## config.mk

```make
export PLATFORM = asap7
export DESIGN_NAME = clock_divider
export DESIGN_NICKNAME = d
export VERILOG_FILES = /design/src/rtl/clock_divider.sv
export SDC_FILE = /design/constraint.sdc
export NUM_CORES = 1
export LEC_CHECK = 0
export BUFFER_PORTS_ARGS = -buffer_cell BUFx2_ASAP7_75t_R
export CAP_MARGIN = 20
export CORE_MARGIN = 2.5
export CORE_UTILIZATION = 41
export CORNER = TC
export CTS_CLUSTER_SIZE = 28
export DETAILED_ROUTE_END_ITERATION = 6
export HOLD_SLACK_MARGIN = 8.0
export PLACE_DENSITY = 0.63
export RECOVER_POWER = 50
export SLEW_MARGIN = 5
export SYNTH_ARGS = -nofsm -noshare
export SYNTH_HDL_FRONTEND = slang
export SYNTH_SLANG_ARGS = --single-unit
```

## constraint.sdc

```tcl
# times in ps, capacitances in fF
create_clock -name clk_in -period 390 [get_ports clk_in]
set_input_delay 78 -clock clk_in [delete_from_list [all_inputs] [get_ports clk_in]]
set_output_delay 78 -clock clk_in [all_outputs]
set_load 0.5 [all_outputs]
```

## src/rtl/clock_divider.sv

```systemverilog
// -----------------------------------------------------------------------------
// clock_divider
//
// Divides clk_in by a runtime-selectable integer ratio N (1 .. 2^WIDTH-1)
// with 50 % duty. Odd ratios reach 50 % duty because the high phase is
// trimmed by half an input cycle. A retiming flop on the falling edge does
// the trimming.
//
// The requested ratio is latched into div_q only at a period boundary, so a
// change on div never disturbs the period that is already running.
//
// Output modes, selected by the latched ratio div_q:
//   0     : clk_out held low
//   1     : clk_out = clk_in, gated by a registered enable
//   even  : clk_out = clk_p (rising-edge register)
//   odd   : clk_out = clk_p & clk_n (clk_n is clk_p delayed half a cycle)
//
// Parameters
//   WIDTH   : width of the divide-ratio input and of the internal counter
//
// Ports
//   clk_in  : input clock; both edges are used
//   rst     : synchronous active-high reset
//   div     : requested divide ratio N, unsigned
//   clk_out : divided clock
// -----------------------------------------------------------------------------

`timescale 1ns / 1ps

module clock_divider #(
    parameter int unsigned WIDTH = 8
) (
    input  logic             clk_in,
    input  logic             rst,
    input  logic [WIDTH-1:0] div,
    output logic             clk_out
);

    typedef enum logic [1:0] {
        ModeOff,
        ModeBypass,
        ModeEven,
        ModeOdd
    } mode_e;

    // Latched ratio and divider state.
    logic [WIDTH-1:0] div_q, div_d;
    logic [WIDTH-1:0] cnt_q, cnt_d;
    logic             clk_p_q, clk_p_d;
    logic             clk_n_q;
    logic             bypass_en_q, bypass_en_d;

    // Decode of the latched ratio.
    logic [WIDTH:0]   half;      // ceil(div_q / 2), one bit wider so 2^WIDTH-1 cannot wrap
    logic [WIDTH-1:0] last;      // div_q - 1, the terminal count
    logic             counting;  // div_q >= 2
    logic             terminal;
    logic             load;
    mode_e            mode;

    always_comb begin
        half     = ({1'b0, div_q} + (WIDTH + 1)'(1)) >> 1;
        last     = div_q - WIDTH'(1);
        counting = (div_q > WIDTH'(1));
        terminal = counting && (cnt_q == last);
        // Ratios 0 and 1 have no period to finish, so they reload every edge.
        load     = !counting || terminal;
    end

    always_comb begin
        if (div_q == '0) begin
            mode = ModeOff;
        end else if (div_q == WIDTH'(1)) begin
            mode = ModeBypass;
        end else if (div_q[0]) begin
            mode = ModeOdd;
        end else begin
            mode = ModeEven;
        end
    end

    // Next-state logic for the rising-edge registers.
    always_comb begin
        div_d       = div_q;
        cnt_d       = '0;
        clk_p_d     = 1'b0;
        bypass_en_d = 1'b0;

        if (load) begin
            div_d = div;
        end

        if (counting && !terminal) begin
            cnt_d = cnt_q + WIDTH'(1);
        end

        // Compare against the pre-increment count: the first edge of every
        // period (cnt == 0) raises clk_p, and it stays high for `half` edges.
        clk_p_d = ({1'b0, cnt_q} < half);

        bypass_en_d = (div_q == WIDTH'(1));
    end

    always_ff @(posedge clk_in) begin
        if (rst) begin
            // The ratio keeps tracking div during reset, so the first
            // un-reset edge already counts with the requested ratio.
            div_q       <= div;
            cnt_q       <= '0;
            clk_p_q     <= 1'b0;
            bypass_en_q <= 1'b0;
        end else begin
            div_q       <= div_d;
            cnt_q       <= cnt_d;
            clk_p_q     <= clk_p_d;
            bypass_en_q <= bypass_en_d;
        end
    end

    // Half-cycle-delayed copy of clk_p. ANDed with clk_p, it delays the rising
    // edge by half an input cycle. The falling edge is left alone, which gives
    // odd ratios an exact N/2 high time.
    always_ff @(negedge clk_in) begin
        if (rst) begin
            clk_n_q <= 1'b0;
        end else begin
            clk_n_q <= clk_p_q;
        end
    end

    // Output select. Only the bypass mode lets clk_in through combinationally.
    // That path is gated by a register that changes while clk_in is high, so
    // it cannot open or close in the middle of a low phase.
    always_comb begin
        clk_out = 1'b0;
        unique case (mode)
            ModeOff:    clk_out = 1'b0;
            ModeBypass: clk_out = clk_in & bypass_en_q;
            ModeEven:   clk_out = clk_p_q;
            ModeOdd:    clk_out = clk_p_q & clk_n_q;
            default:    clk_out = 1'b0;
        endcase
    end

endmodule

```

==> metrics.txt, run 1 <==
flops & latches, synth=19; Area Growth Syn to Fin=8.64%; crit path DAT=361 ps; Worst EP required=roughly 310 ps; Worst-Skew Late Latency=48 ps; Synth Net Count=roughly 150; Hold Vio Cnt, Final=0; drt pass-1 iters=2; Final setup violation count=2; Seq pwr share=48.4%; per-cell routed wire length=1.67 um; Inserted Diodes=0; Simple-Gate Fraction of Synth Area=27.3%; input/output buffers=10; core box area=43.7 sq um; Fin Setup TNS=-48.9 ps; Max FO, Critical Path=1; clock tree from TritonCTS=done; worst clock skew=approximately 5 ps; count of cell types in the netlist=34; gp weighted congestion=between 0.4 and 0.5; Reg clk slew, reported paths=39 ps; worst hold path class=in2reg; detailed-route DRC error count=0; worst setup margin=-48.9 ps; Routed Antenna Nets=0; status=finished with violations; failing checks=setup timing; XOR/XNOR Fraction of Synth Area=a little over an eighth; Slew HR=68.8%; compound-cell area share of the yosys netlist=18.3%; Placement Setup Slack=13.6 ps; Sw Pwr=roughly 0.000048 W; Final Max Tran Viols=0; share of cells above drive strength 1=39.1%; cell count after synthesis=143; CTS Buf Count=3; Power Dens Cells=a little over 7000 nW/um^2; Post-CTS Hold Buffers=0; Initial Util=a little over two fifths; layout net count=~160; H-tree depth=1; adder-cell share of the synthesized area=0.694%; Die Y=between 10 and 15 um; RSZ-0062 raised after global routing=yes; Setup CP Type=reg2out; crit start category=flop; Cells after DPL=roughly 190; Placed Instance Area=20.1 sq um; routed vias=1292; Clock Tree Root=BUFx2; max-capacitance violation count=0; Core Rows=24; Internal Power=0.0000984 W; final cell count without fillers=199; first-pass GRT wire length=546 um; endpoint class of the critical path=output pin; Ports=11; Seq/Total Area, Yosys=between 20% and 30%; chip width=11.8 um; full die area=139 sq um; sw frac=32.7%; Combinational Power Share=30.4%; total grt overflow=0; Worst Max-Slew Pin Slew=between 90 and 100 ps; Synth Area per Inst=0.132 sq um; Yosys warning count=1; worst vdd ir=around 1.1 mV; Mapped Area=around 19 sq um; first-iteration detailed-routing DRC count=56; dominant combinational cell family by area after synthesis=simple AND/OR/NAND/NOR gates; gr usage total=3.00%; largest net degree at the start of global routing=12; DR vias/cell=around 6.5; Clock power frac=21.2%; DP Wirelength=262 um; vias in the first global route=1152; DRT Wirelength=332 um; post-route cell area=20.5 sq um; leak pwr=15.6 nW; deepest clock path buffer count=2
## layer usage
metal | wire [um] | global-route usage, % | part of all wire, %
M2 | 132 | 6.28 | 40
M4 | 21 | 1.30 | 6.3
M3 | 170 | 6.03 | 51
M7 | 0 | 0 | 0
M5 | 7 | 0.886 | 2.1
M6 | 0 | 0 | 0
## layout by cell type (no fill, tap or decap), types with 5 or more instances in the layout
cell type	n
AND3x1	6
XNOR2x2	11
AND4x1	6
INVx1	12
OA211x2	5
OR3x1	7
NAND2x1	8
BUFx2	13
NOR2x1	9
BUFx3	8
DFFHQNx1	17
OAI21x1	8
## final timing paths
path | startpoint | end | slack, ps | cells past startpoint
max reg2reg | div_q[3]$_DFFE_PP_ | div_q[7]$_DFFE_PP_ | 23 | 6
max | clk_n_q$_SDFF_NP0_ | clk_out | -49 | 3
min reg2reg | cnt_q[2]$_SDFF_PP0_ | cnt_q[2]$_SDFF_PP0_ | 76 | 2
min | div[0] | div_q[0]$_DFFE_PP_ | 43 | 2
## per-stage QoR
step	utilization, %	hold WS (ps)	total power, W
4_1_cts	46.9	43.4	0.000146
3_3_place_gp	46.0	77.2	0.000118
5_1_grt	47.0	41.6	0.000151
2_1_floorplan	-	72.4	0.000116
3_5_place_dp	46.0	77.6	0.000119
6_report	47.0	43.4	0.000146
## power by group through the flow
stage | combinational [W] | sequential, W | clock (W)
finish | 0.0000444 | 0.0000708 | 0.0000310
global route | 0.0000464 | 0.0000713 | 0.0000328
CTS | 0.0000448 | 0.0000704 | 0.0000313
detailed placement | 0.0000438 | 0.0000733 | 0.00000188
global placement | 0.0000433 | 0.0000732 | 0.00000188
floorplan | 0.0000462 | 0.0000685 | 0.00000150
## cells by family (layout without fill, tap and decap cells)
logic type | after synthesis | in the layout
AO/OA/AOI/OAI | 29 | 29
XOR/XNOR | 16 | 16
adder cells (fa/ha/maj) | 1 | 1
buffers and inverters | 26 | 34
flip-flops | 19 | 19
AND/OR/NAND/NOR | 52 | 52
## final cells by class
type | instances | area (sq um)
flip-flops and latches | 19 | 5.55
well taps | 48 | 1.40
repair buffers | 17 | 1.34
fillers | 226 | 23.2
inverters | 11 | 0.481
clock buffers | 4 | 0.306
clock inverters | 2 | 0.102
multi-input cells | 98 | 11.4
## cells in the mapped netlist
cell / count / area (sq um)
OR4x1: 3 / 0.306
DFFHQNx1: 18 / 5.25
AO22x1: 1 / 0.131
BUFx4f: 2 / 0.233
XNOR2x1: 1 / 0.175
AO221x1: 1 / 0.146
BUFx2: 4 / 0.292
AND3x1: 6 / 0.525
AOI21x1: 1 / 0.117
BUFx3: 3 / 0.262
BUFx6f: 5 / 0.729
OA21x2: 1 / 0.102
NAND3x2: 1 / 0.292
AO32x2: 3 / 0.394
OA211x2: 5 / 0.583
AO22x2: 4 / 0.583
AND4x1: 5 / 0.510
NOR3x1: 2 / 0.321
MAJx2: 1 / 0.131
DFFLQNx1: 1 / 0.292
NOR2x1: 9 / 0.787
XOR2x2: 4 / 0.642
XNOR2x2: 11 / 1.76
AND5x1: 1 / 0.117
AO32x1: 1 / 0.117
OR2x2: 2 / 0.175
AND4x2: 1 / 0.117
AO21x1: 4 / 0.350
NAND2x1: 8 / 0.700
OR5x1: 3 / 0.350
INVx1: 12 / 0.525
OR3x1: 7 / 0.612
OAI21x1: 8 / 0.933
AND2x2: 4 / 0.350
## critical path: stages (launching register included)
cell	delay, ps
DFFLQNx1	62
AO21x1	25
OAI21x1	12
BUFx3	18
## state kept, by name, indices dropped and copies added (netlist names)
register,flops
clk_n_q,1
clk_p_q,1
bypass_en_q,1
cnt_q,8
div_q,8
## timing repair
item / in CTS / in global routing
endpoints found under the setup margin: 3 / 3
setup buffers: 1 / 0
pin swaps: 0 / 0
gates cloned: 0 / 0
gates resized for setup: 1 / 2
Note: power is estimated with default switching activity, not from simulation.
==> run 2, diff against run 1 <==
--- a/config.mk
+++ b/config.mk
@@ -7,9 +7,11 @@
 export LEC_CHECK = 0
 export BUFFER_PORTS_ARGS = -buffer_cell BUFx2_ASAP7_75t_R
 export CAP_MARGIN = 20
+export CORE_ASPECT_RATIO = 0.75
 export CORE_MARGIN = 2.5
 export CORE_UTILIZATION = 41
 export CORNER = TC
+export CTS_BUF_LIST = BUFx4_ASAP7_75t_R
 export CTS_CLUSTER_SIZE = 28
 export DETAILED_ROUTE_END_ITERATION = 6
 export HOLD_SLACK_MARGIN = 8.0
==> run 2 against run 1 <==
The flow still finishes with violations (setup timing). Wire length is 1.5% lower. Non-clock buffer count is 4 higher. Clock skew is 0.80 ps lower. Power is 5.4% higher.
==> metrics.txt, run 2 (same netlist as run 1, synthesis figures left out) <==
full die area=140 sq um (+0.50%); Clock Tree Root=BUFx4; gr usage total=2.78% (-0.22 points); endpoint class of the critical path=output pin; H-tree depth=1 (unchanged); Power Dens Cells=7460 nW/um^2 (+4.8%); max-capacitance violation count=0 (unchanged); Setup CP Type=reg2out; Worst-Skew Late Latency=55 ps (+6 ps); deepest clock path buffer count=2 (unchanged); post-route cell area=20.7 sq um (+0.57%); chip width=12.8 um (+8.9%); Fin Setup TNS=-53.7 ps (-4.79 ps); commonest non-fill, non-tap cell in the layout=DFFHQNx1; routed vias=1282 (-0.77%); clock tree from TritonCTS=done; Ports=11 (unchanged); drt pass-1 iters=2 (unchanged); leak pwr=16.1 nW (+3.6%); Post-CTS Hold Buffers=0 (unchanged); worst vdd ir=2.63 mV (+130%); commonest cells after routing, fill and taps aside=DFFHQNx1, INVx1, XNOR2x2, BUFx2, BUFx3; Slew HR=69.7% (+0.85 points); worst setup margin=-53.7 ps (-4.79 ps); worst clock skew=4.25 ps (-0.798 ps); CTS Buf Count=3 (unchanged); core box area=44.1 sq um (+0.80%); Critical Path Max Stage Delay=57 ps (-5 ps); Max FO, Critical Path=1 (unchanged); total grt overflow=0 (unchanged); Reg clk slew, reported paths=23 ps (-17 ps); Inserted Diodes=0 (unchanged); per-cell routed wire length=1.66 um (-0.51%); Worst Max-Slew Pin Slew=97.0 ps (-2.72 ps); crit start category=flop; DP Wirelength=265 um (+1.3%); largest net degree at the start of global routing=13 (+1); input/output buffers=10 (unchanged); Area Growth Syn to Fin=9.25%; first-pass GRT wire length=518 um (-5.1%); gp weighted congestion=0.488 (+2.1%); Initial Util=42.9% (-0.34 points); Hold Vio Cnt, Final=0 (unchanged); vias in the first global route=1152 (unchanged); first-iteration detailed-routing DRC count=45 (-20%); Die Y=10.9 um (-7.7%); DR vias/cell=6.51 (+0.23%); largest registers=cnt_q (8), div_q (8); worst hold path class=in2reg; crit-path leading delay family=flip-flops; DRT Wirelength=327 um (-1.5%); layout net count=166 (+2.5%); Final setup violation count=2 (unchanged); Placed Instance Area=20.0 sq um (-0.87%); failing checks=setup timing; share of cells above drive strength 1=41.3% (+2.2 points); detailed-route DRC error count=0 (unchanged); WP buf/inv=1 (unchanged); Final Max Tran Viols=0 (unchanged); Routed Antenna Nets=0 (unchanged); RSZ-0062 raised after global routing=yes; crit path DAT=366 ps (+5 ps); Core Rows=21 (-13%); status=finished with violations; Cell Chain, Critical Path=AO21x1 -> OAI21x1 -> BUFx3; Worst EP required=312 ps (about the same); slowest CP cell=DFFLQNx1
-- run 2: cell types whose count changed in the layout (fill, tap and decap cells not counted), sizes merged --
| cell | before | now |
|---|---|---|
| BUF | 21 | 25 |
-- run 2: per-layer routing --
| layer | global-route usage [%] | vias to the layer above | wire [um] |
|---|---|---|---|
| M4 | 2.33 | 5 | 41 |
| M1 | - | 521 | - |
| M6 | 0 | 0 | 0 |
| M3 | 4.46 | 50 | 143 |
| M7 | 0 | - | 0 |
| M5 | 0.342 | 0 | 1 |
| M2 | 6.57 | 706 | 140 |
-- run 2: metrics by stage --
stage	util, %	instances	total power (W)	hold WS, ps	worst slack [ps]
6_report	46.9	197	0.000154	42.3	-53.7
5_1_grt	46.9	197	0.000159	40.4	-60.4
4_1_cts	46.2	192	0.000152	43.4	-55.0
3_5_place_dp	45.3	188	0.000119	81.2	12.3
3_3_place_gp	45.3	188	0.000118	79.3	13.3
2_1_floorplan	-	143	0.000116	72.4	33.5
-- run 2: report_power, final --
group | internal, W | total, W | switching (W)
clock network | 0.0000161 | 0.0000373 | 0.0000212
logic | 0.0000275 | 0.0000463 | 0.0000188
registers | 0.0000630 | 0.0000705 | 0.00000750
total | 0.000107 | 0.000154 | 0.0000475
-- run 2: final timing paths --
check | from | endpoint | slack (ps) | cells after the start
max | clk_n_q$_SDFF_NP0_ | clk_out | -54 | 3
min | div[4] | div_q[4]$_DFFE_PP_ | 42 | 2
max reg2reg | div_q[5]$_DFFE_PP_ | div_q[7]$_DFFE_PP_ | 20 | 7
min reg2reg | div_q[4]$_DFFE_PP_ | div_q[4]$_DFFE_PP_ | 78 | 2
-- run 2: final cells by class --
class                      instances  area [sq um]
timing repair buffer              21          1.68
clock inverter                     2         0.117
sequential                        19          5.57
clock buffer                       4         0.394
fill                             229          23.4
tap                               42          1.22
inverter                          11         0.481
multi-input combinational         98          11.2
-- run 2: timing repair --
| item | CTS | global route |
|---|---|---|
| hold endpoints to repair | 0 | 0 |
| setup buffers | 0 | 5 |
| pin swaps | 1 | 0 |
| gates resized for setup | 1 | 2 |
| endpoints found under the setup margin | 2 | 3 |
-- run 2: worst reg2reg max path: stages (launching register included) --
cell and delay [ps]:
DFFHQNx2 66, BUFx2 30, XNOR2x1 25, OR5x1 47
OA211x2 38, OR5x1 48, NAND3x1 55, AO32x2 51
==> run 3, diff against run 2 <==
--- a/config.mk
+++ b/config.mk
@@ -12,11 +12,11 @@
 export CORE_UTILIZATION = 41
 export CORNER = TC
 export CTS_BUF_LIST = BUFx4_ASAP7_75t_R
-export CTS_CLUSTER_SIZE = 28
 export DETAILED_ROUTE_END_ITERATION = 6
 export HOLD_SLACK_MARGIN = 8.0
 export PLACE_DENSITY = 0.63
 export RECOVER_POWER = 50
+export REMOVE_ABC_BUFFERS = 1
 export SLEW_MARGIN = 5
 export SYNTH_ARGS = -nofsm -noshare
 export SYNTH_HDL_FRONTEND = slang
==> run 3 against run 2 <==
The flow still finishes with violations (setup timing). Cell area about the same. Hold slack improved by 0.18 ps. Clock skew increased by 0.11 ps. Core utilization about the same. Power decreased by 0.49%. Register-to-register slack improved by 7 ps. Critical path depth unchanged. Wire length decreased by 3.7%. Sequential share of layout area about the same. Flip-flop and latch count unchanged. Count of clock-buffer cells in the layout unchanged. Sequential power about the same.
==> metrics.txt, run 3 (same netlist as run 1, synthesis figures left out) <==
DRT Wirelength=315 um (-3.7%); Hold Vio Cnt, Final=0 (unchanged); commonest non-fill, non-tap cell in the layout=DFFHQNx1; worst hold path startpoint=div[5]; Core Rows=21 (unchanged); failing checks=setup timing; gr usage total=2.78% (+0.0050 points); endpoint class of the critical path=output pin; largest net degree at the start of global routing=13 (unchanged); CTS Buf Count=3 (unchanged); routed vias=1221 (-4.8%); hold slack=42.4 ps (+0.178 ps); Cell Chain, Critical Path=AO21x1 -> OAI21x1 -> BUFx3; Worst Setup EP=clk_out; input/output buffers=10 (unchanged); max-capacitance violation count=0 (unchanged); detailed-route DRC error count=0 (unchanged); Critical Path Stages=3 (unchanged); Initial Util=42.9% (unchanged); first-iteration detailed-routing DRC count=56 (+24%); Placed Instance Area=19.9 sq um (-0.44%); Routed Antenna Nets=0 (unchanged); largest registers=cnt_q (8), div_q (8); H-tree depth=1 (unchanged); Fin Setup TNS=-53.4 ps (+0.273 ps); worst hold path class=in2reg; WP buf/inv=1 (unchanged); deepest clock path buffer count=2 (unchanged); Critical Path Max Stage Delay=58 ps (about the same); DP Wirelength=252 um (-4.9%); clock tree from TritonCTS=done; gp weighted congestion=0.508 (+4.1%); Reg clk slew, reported paths=23 ps (about the same); commonest cells after routing, fill and taps aside=DFFHQNx1, INVx1, XNOR2x2, BUFx2, BUFx3; DR vias/cell=6.20 (-4.8%); Worst EP required=312 ps (about the same); worst setup margin=-53.4 ps (+0.273 ps); Slew HR=70.1% (+0.43 points); Setup CP Type=reg2out; Ports=11 (unchanged); Die Y=10.9 um (unchanged); WHS Path Cells=2 (unchanged); Clock Tree Root=BUFx4; first-pass GRT wire length=516 um (-0.39%); slowest CP cell=DFFLQNx1; crit-path leading delay family=flip-flops; r2r setup slk=27 ps (+7 ps); worst vdd ir=2.08 mV (-21%); vias in the first global route=1167 (+1.3%); worst reg2reg path startpoint=div_q[5]$_DFFE_PP_; Final Max Tran Viols=0 (unchanged); Fillers=222 (-3.1%); Area Growth Syn to Fin=9.18% (about the same); crit path DAT=365 ps (about the same); per-cell routed wire length=1.60 um (-3.7%); crit start category=flop; status=finished with violations; RSZ-0062 raised after global routing=yes; share of cells above drive strength 1=40.6% (-0.65 points); Final Util=46.8% (about the same); drt pass-1 iters=2 (unchanged); Post-CTS Hold Buffers=0 (unchanged); Worst-Skew Late Latency=55 ps (about the same); chip width=12.8 um (unchanged); Power Dens Cells=7430 nW/um^2 (-0.42%); total grt overflow=0 (unchanged); Register-to-Register Path Depth=7 (unchanged); layout net count=166 (unchanged); post-route cell area=20.6 sq um (about the same); Final setup violation count=2 (unchanged); leak pwr=16.1 nW (-0.24%); worst reg2reg path endpoint=div_q[2]$_DFFE_PP_; Inserted Diodes=0 (unchanged); total power=0.000153 W (-0.49%); Worst Max-Slew Pin Slew=95.6 ps (-1.38 ps); core box area=44.1 sq um (unchanged); full die area=140 sq um (unchanged); worst clock skew=4.36 ps (+0.109 ps); Crit. Startpoint=clk_n_q$_SDFF_NP0_; Max FO, Critical Path=1 (unchanged)
-- run 3: layer usage --
layer	up-vias	GRT usage [%]	routed length, um
M6	0	0	0
M1	521	-	-
M7	-	0	0
M4	2	2.76	47
M3	55	4.73	136
M5	0	0.257	1
M2	643	5.98	130
-- run 3: layout make-up --
type	count	area, sq um	area share [%]
clock inverter	2	0.117	0.565
tap	42	1.22	5.93
clock buffer	4	0.394	1.91
timing repair buffer	21	1.68	8.12
sequential	19	5.57	27.0
multi-input combinational	98	11.2	54.2
inverter	11	0.481	2.33
-- run 3: through the flow --
stage	setup slack, ps	instances
after floorplan	13.2	129
after global placement	13.4	187
after detailed placement	11.8	187
after CTS	-54.5	191
after global routing	-59.4	197
final	-53.4	197
-- run 3: worst min path at each step --
stage	endpoint	slack (ps)
after floorplan	cnt_q[2]$_SDFF_PP0_	73
after global placement	cnt_q[2]$_SDFF_PP0_	79
after detailed placement	cnt_q[2]$_SDFF_PP0_	80
after CTS	div_q[5]$_DFFE_PP_	42
after global routing	div_q[4]$_DFFE_PP_	41
final	div_q[5]$_DFFE_PP_	42
-- run 3: report_power, final --
group          switching, W  internal [W]
sequential       0.00000720     0.0000630
combinational     0.0000190     0.0000274
clock             0.0000207     0.0000161
total             0.0000468      0.000107
-- run 3: timing repair --
| action | in CTS | in global routing |
|---|---|---|
| setup buffers | 0 | 6 |
| endpoints found under the setup margin | 3 | 3 |
| gates resized for setup | 2 | 1 |
| gates cloned | 0 | 0 |
